`config.mk`:
```
export PLATFORM = asap7
export DESIGN_NAME = crossover_signal_gen
export DESIGN_NICKNAME = d
export VERILOG_FILES = /design/src/rtl/trade_pkg.sv /design/src/rtl/crossover_signal_gen_vol_gate.sv /design/src/rtl/crossover_signal_gen.sv
export SDC_FILE = /design/constraint.sdc
export NUM_CORES = 1
export LEC_CHECK = 0
export ABC_AREA = 1
export BUFFER_PORTS_ARGS = -buffer_cell BUFx4_ASAP7_75t_R
export CORE_MARGIN = 1
export CORE_UTILIZATION = 40
export CORNER = TC
export DETAILED_ROUTE_END_ITERATION = 8
export HOLD_SLACK_MARGIN = 3.0
export SLEW_MARGIN = 20
export SYNTH_ARGS = -nofsm -noshare
export SYNTH_HDL_FRONTEND = slang
export SYNTH_SLANG_ARGS = --single-unit
```
`constraint.sdc`:
```
# times in ps, capacitances in fF
create_clock -name clk -period 660 [get_ports clk]
set_clock_uncertainty 5 [all_clocks]
set_input_delay 99 -clock clk [delete_from_list [all_inputs] [get_ports clk]]
set_output_delay 99 -clock clk [all_outputs]
set_load 2 [all_outputs]
```
`src/rtl/trade_pkg.sv`:
```
// Shared types for the crossover signal path and the order stage that consumes its events.
package trade_pkg;

  typedef enum logic [1:0] {
    UNKNOWN = 2'd0,
    ABOVE   = 2'd1,
    BELOW   = 2'd2
  } regime_e;

  typedef enum logic [1:0] {
    IDLE     = 2'd0,
    TRACK    = 2'd1,
    EMIT     = 2'd2,
    COOLDOWN = 2'd3
  } sig_state_e;

  localparam logic SIDE_BUY  = 1'b1;
  localparam logic SIDE_SELL = 1'b0;

  // Outside the band the regime follows the sign; inside it the old regime (even UNKNOWN) holds.
  function automatic regime_e next_regime(input regime_e cur, input logic above, input logic below);
    if (above) return ABOVE;
    if (below) return BELOW;
    return cur;
  endfunction

  function automatic logic is_crossing(input regime_e prev, input regime_e nxt);
    return ((prev == BELOW) && (nxt == ABOVE)) || ((prev == ABOVE) && (nxt == BELOW));
  endfunction

endpackage

```
`src/rtl/crossover_signal_gen_vol_gate.sv`:
```
// Variance estimate sqr_mean - slow^2, clamped at zero, registered on each valid sample.
module vol_gate #(
  parameter int DATA_WIDTH = 8,
  parameter int VAR_WIDTH  = 16
) (
  input  logic                  clk,
  input  logic                  rst,
  input  logic                  vld_i,
  input  logic [DATA_WIDTH-1:0] slow_i,
  input  logic [VAR_WIDTH-1:0]  sqr_mean_i,
  output logic [VAR_WIDTH-1:0]  var_o
);

  localparam int PW = 2 * DATA_WIDTH;
  localparam int EW = ((VAR_WIDTH > PW) ? VAR_WIDTH : PW) + 1;

  logic [PW-1:0]        sq;
  logic [EW-1:0]        sub;
  logic [VAR_WIDTH-1:0] var_d, var_q;

  assign sq  = PW'(slow_i) * PW'(slow_i);
  assign sub = EW'(sqr_mean_i) - EW'(sq);

  // A non-negative result never exceeds sqr_mean, so truncation to VAR_WIDTH is lossless.
  always_comb begin
    var_d = sub[VAR_WIDTH-1:0];
    if (sub[EW-1]) var_d = '0;
  end

  always_ff @(posedge clk or negedge rst) begin
    if (!rst) begin
      var_q <= '0;
    end else if (vld_i) begin
      var_q <= var_d;
    end
  end

  assign var_o = var_q;

endmodule

```
`src/rtl/crossover_signal_gen.sv`:
```
// Fast/slow SMA crossover detector with hysteresis, volatility gate, valid/ready event output
// and a sample-counted cooldown. Event appears two edges after the crossing sample is presented.
module crossover_signal_gen #(
  parameter int                   DATA_WIDTH = 8,
  parameter int                   VAR_WIDTH  = 16,
  parameter int                   HYST       = 2,
  parameter int                   COOLDOWN   = 16,
  parameter logic [VAR_WIDTH-1:0] VOL_LIMIT  = 'h0400
) (
  input  logic                  clk,
  input  logic                  rst,
  input  logic                  in_valid,
  input  logic [DATA_WIDTH-1:0] sma_fast,
  input  logic [DATA_WIDTH-1:0] sma_slow,
  input  logic [VAR_WIDTH-1:0]  sqr_mean,
  input  logic [DATA_WIDTH-1:0] price,
  output logic                  sig_valid,
  input  logic                  sig_ready,
  output logic                  sig_side,
  output logic [DATA_WIDTH-1:0] sig_price,
  output logic [7:0]            dropped_cnt
);

  import trade_pkg::*;

  localparam int HEFF = (HYST == 0) ? 1 : HYST;
  localparam int CW   = (COOLDOWN > 0) ? $clog2(COOLDOWN + 1) : 1;

  // Band edges one bit wider than diff so a large HYST cannot wrap.
  localparam logic signed [DATA_WIDTH+1:0] H_POS = (DATA_WIDTH + 2)'(HEFF);
  localparam logic signed [DATA_WIDTH+1:0] H_NEG = -H_POS;

  logic signed [DATA_WIDTH:0]   diff_d, diff_q;
  logic signed [DATA_WIDTH+1:0] diff_x;
  logic [DATA_WIDTH-1:0]        price_q;
  logic                         s1_vld_q;
  logic [VAR_WIDTH-1:0]         var_q;

  assign diff_d = $signed({1'b0, sma_fast}) - $signed({1'b0, sma_slow});

  always_ff @(posedge clk or negedge rst) begin
    if (!rst) begin
      diff_q   <= '0;
      price_q  <= '0;
      s1_vld_q <= 1'b0;
    end else begin
      s1_vld_q <= in_valid;
      if (in_valid) begin
        diff_q  <= diff_d;
        price_q <= price;
      end
    end
  end

  vol_gate #(
    .DATA_WIDTH (DATA_WIDTH),
    .VAR_WIDTH  (VAR_WIDTH)
  ) u_vol_gate (
    .clk        (clk),
    .rst        (rst),
    .vld_i      (in_valid),
    .slow_i     (sma_slow),
    .sqr_mean_i (sqr_mean),
    .var_o      (var_q)
  );

  regime_e               regime_q, regime_d;
  sig_state_e            state_q;
  logic [CW-1:0]         cnt_q;
  logic                  sig_valid_q, sig_side_q;
  logic [DATA_WIDTH-1:0] sig_price_q;
  logic [7:0]            dropped_q, dropped_d;
  logic                  crossing, var_ok, drop, xfer;

  always_comb begin
    diff_x   = {diff_q[DATA_WIDTH], diff_q};
    regime_d = regime_q;
    if (s1_vld_q) regime_d = next_regime(regime_q, diff_x >= H_POS, diff_x <= H_NEG);
    crossing = is_crossing(regime_q, regime_d);
    var_ok   = (var_q <= VOL_LIMIT);
    xfer     = sig_valid_q && sig_ready;
    // Any crossing that cannot become an event is counted, whatever the reason.
    drop     = crossing && ((state_q == trade_pkg::EMIT) ||
                            (state_q == trade_pkg::COOLDOWN) ||
                            ((state_q == trade_pkg::TRACK) && !var_ok));
    dropped_d = dropped_q;
    if (drop && (dropped_q != 8'hFF)) dropped_d = dropped_q + 8'd1;
  end

  always_ff @(posedge clk or negedge rst) begin
    if (!rst) begin
      state_q     <= trade_pkg::IDLE;
      regime_q    <= UNKNOWN;
      cnt_q       <= '0;
      sig_valid_q <= 1'b0;
      sig_side_q  <= 1'b0;
      sig_price_q <= '0;
      dropped_q   <= '0;
    end else begin
      regime_q  <= regime_d;
      dropped_q <= dropped_d;
      unique case (state_q)
        trade_pkg::IDLE: begin
          if (regime_d != UNKNOWN) state_q <= trade_pkg::TRACK;
        end
        trade_pkg::TRACK: begin
          if (crossing && var_ok) begin
            sig_valid_q <= 1'b1;
            sig_side_q  <= (regime_d == ABOVE) ? SIDE_BUY : SIDE_SELL;
            sig_price_q <= price_q;
            state_q     <= trade_pkg::EMIT;
          end
        end
        trade_pkg::EMIT: begin
          if (xfer) begin
            sig_valid_q <= 1'b0;
            if (COOLDOWN == 0) begin
              state_q <= trade_pkg::TRACK;
            end else begin
              state_q <= trade_pkg::COOLDOWN;
              cnt_q   <= CW'(COOLDOWN);
            end
          end
        end
        trade_pkg::COOLDOWN: begin
          // Only real samples age the cooldown; idle cycles leave it untouched.
          if (s1_vld_q) begin
            cnt_q <= cnt_q - CW'(1);
            if (cnt_q <= CW'(1)) state_q <= trade_pkg::TRACK;
          end
        end
        default: state_q <= trade_pkg::IDLE;
      endcase
    end
  end

  assign sig_valid   = sig_valid_q;
  assign sig_side    = sig_side_q;
  assign sig_price   = sig_price_q;
  assign dropped_cnt = dropped_q;

endmodule

```
==> out/summary.txt, run 1 <==
Post_cts resized: 0
Peak Freq: 1.65 GHz
Area leader, netlist: DFFASRHQNx1
Syn. warnings: 1
Synth top area cells: DFFASRHQNx1 33%, FAx1 11%, NOR2x1 6.9%, XOR2x2 6.5%, INVx1 6.0%
Starting Density: 0.408
Minimum clock period: 605 ps
Post-synth top area share: 0.333
Reg2Reg Depth: 10
Mean routed wirelength per cell: 1.54 um
GR Overflow Total: 0
Filler cell count: 913
Vias in the first global route: 4632
Die Y-Extent: 15.2 um
Vias after detailed routing: 4505
Hold_buf cts: 0
Detailed Place HPWL: 1010 um
Arrival time worst endpoint: 652 ps
First-pass GRT wire length: 2050 um
Num CTS Buffers: 9
Post-route ant nets: 0
Slew HR: 0.541
Post-Syn Instances: 523
Crit path kind: in2reg
Post-synthesis simple-gate area fraction: 0.214
Leak Pwr: 56.1 nW
Max Cap Violations: 0
Final setup vio count: 0
Site Rows: 48
Synth Cell Area: 69.4 um^2
Crit path from: sma_slow[1]
Buffers on Ports: 61
Data required, critical path: 707 ps
Root Buffer: BUFx4
Most used standard cell by instance count after synthesis: INVx1
Mean Syn Cell Area: 0.133 um^2
Post-DR vias/cell: 5.87
Worst-margin pin slew: 147 ps
Final setup margin: 55.1 ps
Setup TNS: 0 ps
Die area: 230 um^2
Layout cell share with drive strength beyond 1: 0.294
Worst-path clk slew: 19 ps
Placed Instance Area: 82.0 um^2
I/O pin count: 62
Core Region: 170 um^2
Crit end category: register
H-tree lvl count: 3
Predominant post-synthesis flop cell: DFFASRHQNx1
Crit Path Max Fanout: 14
CTS tree: done
Main combinational cell family by area after synthesis: simple AND/OR/NAND/NOR gates
R2R Setup Slk: 331 ps
Register area share after synthesis: 0.333
Post-route DRC violation count: 0
Worst r2r dst: dropped_cnt[5]
Synth cell types: 34
Wire length on M2: 411 um
Power density cells: 7610 nW/um^2
Initial DRC count: 123
Register bit count reported by yosys: 61
Post-synthesis xor/xnor area fraction: 0.0855
M4 Routed Length: 75 um
Buffer levels on the longest clock path: 2
Worst R2R Start: dropped_cnt[1]
Peak supply drop: 0.00202 V
1st-pass router iterations: 4
Post-synth top cells: 95 x INVx1, 61 x DFFASRHQNx1, 55 x NOR2x1
CP endpoint: u_vol_gate.var_o[5]
Fin nets: 749
Final hold violation count: 0
Clock insertion delay at the later pin of the skew report: 62 ps
Tightest hold margin: 50.9 ps
Layout Cell Area excl Fill: 84.1 um^2
# diodes: 0
Worst slack, placed: -9.64 ps
Tot Pwr: 0.640 mW
Clk sinks: 61
GR Util All Layers: 0.0676
Async SR Flop Fraction: 1.00
Status: finished, final reports clean
Critical path launch point type: input port
Period utilization: 0.917
Die W: 15.2 um
Unrepaired setup endpoints after global routing: no
Adder and majority gate portion of the synthesized area: 0.115
Total setup buffers inserted after CTS: 0
Largest net degree at the start of global routing: 62
Fin. max-slew vios: 0
Min-Delay Path Class: reg2reg
DR WL M3: 639 um
Drt total wl: 1180 um
GP Congestion: 0.548
Synth-to-layout area growth: 21.2%
Compound-Gate Fraction of Synth Area: 0.165
Hold wc startpoint: dropped_cnt[6]
-- registers in the layout (all words and copies together) (netlist names) --
| name | count |
|---|---|
| cnt_q | 5 |
| diff_q | 9 |
| dropped_cnt | 8 |
| price_q | 8 |
| regime_q | 2 |
| s1_vld_q | 1 |
| sig_price | 8 |
| sig_side | 1 |
| sig_valid | 1 |
| state_q | 2 |
| u_vol_gate.var_o | 16 |
-- power breakdown --
group | leakage, nW | internal [mW] | switching, mW | total [mW]
logic | 43.4 | 0.199 | 0.187 | 0.386
clock network | 2.69 | 0.0567 | 0.0382 | 0.0949
registers | 10.0 | 0.134 | 0.0248 | 0.159
total | 56.1 | 0.390 | 0.250 | 0.640
-- layout by cell type (no fill, tap or decap), types with 28 or more instances in the layout --
cell | synthesis | routed
TIEHIx1 | 1 | 61
NOR2x1 | 55 | 55
BUFx4 | 0 | 70
NAND2x1 | 35 | 35
INVx1 | 95 | 95
AO21x1 | 43 | 43
DFFASRHQNx1 | 61 | 61
FAx1 | 39 | 39
XOR2x2 | 28 | 28
AND2x2 | 35 | 34
BUFx3 | 3 | 29
-- critical path: stages --
cell     delay (ps)
BUFx4            29
AND2x4           25
NAND2x1          21
AND2x2           27
INVx1            11
OA21x2           27
FAx1             58
FAx1             54
INVx1            22
FAx1             59
OR2x2            39
NAND2x1          17
NOR2x1           13
OA21x2           29
AOI21x1          16
OAI21x1          15
NAND2x1          15
AOI21x1          17
INVx3            31
OAI22x1          20
-- per-layer routing --
layer,vias up,share of wire,track usage
M5,0,0.048,0.0250
M2,2522,0.35,0.139
M1,1768,-,-
M4,48,0.063,0.0162
M3,167,0.54,0.148
M7,-,0,0
M6,0,0,0
-- layout make-up --
class                      instances  area (um^2)  share of cell area
clock buffer                      15         1.98              0.0236
clock inverter                     1       0.0729            0.000867
inverter                          98         4.40              0.0524
multi-input combinational        345         40.3               0.479
sequential                        61         23.1               0.275
tap                               96         2.80              0.0333
tie                               61         2.67              0.0317
timing repair buffer              90         8.76               0.104
-- worst min path at each step --
stage	to	cells past startpoint	slack, ps
2_1_floorplan	dropped_cnt[2]	1	50
3_3_place_gp	dropped_cnt[2]	1	51
3_5_place_dp	dropped_cnt[6]	1	52
4_1_cts	dropped_cnt[6]	1	52
5_1_grt	dropped_cnt[4]	1	53
6_report	dropped_cnt[6]	1	51
-- through the flow --
| step | utilization | std cells |
|---|---|---|
| after global routing | 0.494 | 767 |
| after detailed placement | 0.482 | 751 |
| after global placement | 0.482 | 751 |
| after CTS | 0.494 | 767 |
| final | 0.494 | 767 |
| after floorplan | - | 583 |
-- kinds of logic after synthesis --
family / Yosys count
buf+inv: 116
other cells: 1
xor+xnor: 37
simple gates: 164
compound gates: 105
fa+ha+maj: 39
flops: 61
No activity file was read; power rests on OpenSTA's default activity.
==> run 2, diff against run 1 <==
- CORE_UTILIZATION: 40 -> 39
- clock period: 660 -> 504 ps (I/O delays scaled with it)
==> run 2 against run 1 <==
- the run now ends with setup timing unresolved
- first-iteration DRC count rose by 8.9%
- critical path depth fell by 3
- clock power is 14% higher
==> out/summary.txt, run 2 (synthesis results as in run 1) <==
Peak supply drop: 0.00285 V (+41%)
Starting Density: 0.395 (-0.0132)
Num CTS Buffers: 9 (unchanged)
Crit path kind: in2reg
Finished Layout Cells: 824 (+7.4%)
Hold_buf cts: 0 (unchanged)
Dpl cells: 799 (+6.4%)
Mean routed wirelength per cell: 1.46 um (-5.7%)
Critical path launch point type: input port
Leading cell type in the layout, fill and taps excluded: INVx1
Die area: 235 um^2 (+2.2%)
Die Y-Extent: 15.3 um (+1.1%)
Worst-margin pin slew: 145 ps (-2.07 ps)
Leak Pwr: 63.6 nW (+13%)
Largest net degree at the start of global routing: 62 (unchanged)
Max Cap Violations: 0 (unchanged)
Tightest hold margin: 33.0 ps (-18.0 ps)
# diodes: 0 (unchanged)
Data required, critical path: 541 ps (-165 ps)
Crit end category: register
Final setup margin: -57.4 ps (-112 ps)
Initial DRC count: 134 (+8.9%)
Setup TNS: -844 ps (-844 ps)
Period utilization: 1.11
Max reg flops: 16 (unchanged)
Detailed Place HPWL: 1010 um (+0.30%)
Status: finished, violations left
Crit Path Max Fanout: 5 (-9)
Die W: 15.3 um (+1.1%)
Clk sinks: 61 (unchanged)
Arrival time worst endpoint: 599 ps (-53 ps)
I/O pin count: 62 (unchanged)
Post-route ant nets: 0 (unchanged)
Fin nets: 804 (+7.3%)
Layout cell share with drive strength beyond 1: 0.351 (+0.0576)
Vias in the first global route: 4773 (+3.0%)
Fin. max-slew vios: 0 (unchanged)
Power density cells: 9740 nW/um^2 (+28%)
Root Buffer: BUFx4
Drt total wl: 1200 um (+1.3%)
Post-route DRC violation count: 0 (unchanged)
GR Util All Layers: 0.0688 (+0.00125)
Filler cell count: 928 (+1.6%)
Min-Delay Path Class: in2async
Clock insertion delay at the later pin of the skew report: 62 ps (about the same)
Tot Pwr: 0.873 mW (+36%)
Slew HR: 0.547 (+0.00648)
Synth-to-layout area growth: 29.1%
Final hold violation count: 0 (unchanged)
R2R Setup Slk: 175 ps (-156 ps)
Worst slack, placed: -148 ps (-138 ps)
Peak Freq: 1.78 GHz
Minimum clock period: 561 ps
Post-DR vias/cell: 5.73 (-2.5%)
1st-pass router iterations: 3 (-1)
Vias after detailed routing: 4721 (+4.8%)
Most frequent cells in the layout: 94 x INVx1, 80 x BUFx3, 65 x BUFx4
Final setup vio count: 16 (+16)
Buffer levels on the longest clock path: 2 (unchanged)
Core Region: 176 um^2 (+3.3%)
Violated checks: setup timing
First-pass GRT wire length: 2130 um (+4.1%)
Buffers on Ports: 61 (unchanged)
CTS tree: done
Site Rows: 49 (+2.1%)
Unrepaired setup endpoints after global routing: yes
H-tree lvl count: 3 (unchanged)
GR Overflow Total: 0 (unchanged)
GP Congestion: 0.542 (-1.0%)
Worst-path clk slew: 22 ps (+2 ps)
run 2: cell types whose count changed in the layout (fill, tap and decap cells not counted), sizes merged:
cell / before / now
INV: 99 / 102
BUF: 105 / 157
run 2: critical path, stage by stage:
cell and delay [ps]:
BUFx4 27, NAND2x1 25, FAx1 47, INVx1 20, FAx1 46, BUFx3 26, FAx1 60, FAx1 72
XOR2x2 48, AND2x2 23, AOI21x1 14, OAI21x1 18, NAND2x1 13, AOI21x1 30, BUFx3 28, OAI21x1 11
OAI21x1 12
run 2: per-stage QoR:
step	cell area [um^2]	util
final	89.6	0.510
after global routing	89.6	0.510
after CTS	89.6	0.510
after detailed placement	86.6	0.493
after global placement	86.6	0.493
after floorplan	73.2	-
run 2: final timing paths:
path	startpoint	end	cells past startpoint
setup / recovery	sma_slow[3]	u_vol_gate.var_o[15]	17
hold / removal	rst	sig_price[2]	1
setup reg to reg	diff_q[4]	state_q[1]	10
hold reg to reg	dropped_cnt[4]	dropped_cnt[4]	1
max in group asynchronous	rst	u_vol_gate.var_o[5]	1
min in group clk	price[7]	price_q[7]	2
run 2: final cells by class:
cell class                 count  area, um^2  area share
tie                           61        2.67      0.0298
timing repair inverter         1      0.0729    0.000813
inverter                      98        4.43      0.0495
clock inverter                 3       0.219     0.00244
clock buffer                  13        1.52      0.0169
multi-input combinational    345        40.7       0.454
timing repair buffer         144        14.1       0.157
tap                           98        2.86      0.0319
sequential                    61        23.1       0.258
run 2: repair_timing:
| item | in CTS | in global routing |
|---|---|---|
| pin swaps | 17 | 2 |
| resized for setup | 13 | 0 |
| endpoints found under the setup margin | 16 | 16 |
| setup buffers | 8 | 0 |
| cloned | 1 | 0 |
run 2: routing by layer:
layer  global-route usage  routed length, um
M2                  0.147                445
M4                 0.0230                 90
M5                 0.0191                 43
M7                      0                  0
M3                  0.145                619
M6                      0                  0
run 2: power breakdown:
| group | internal, mW | switching, mW |
|---|---|---|
| logic | 0.302 | 0.254 |
| registers | 0.176 | 0.0333 |
| clock network | 0.0560 | 0.0519 |
| total | 0.534 | 0.339 |
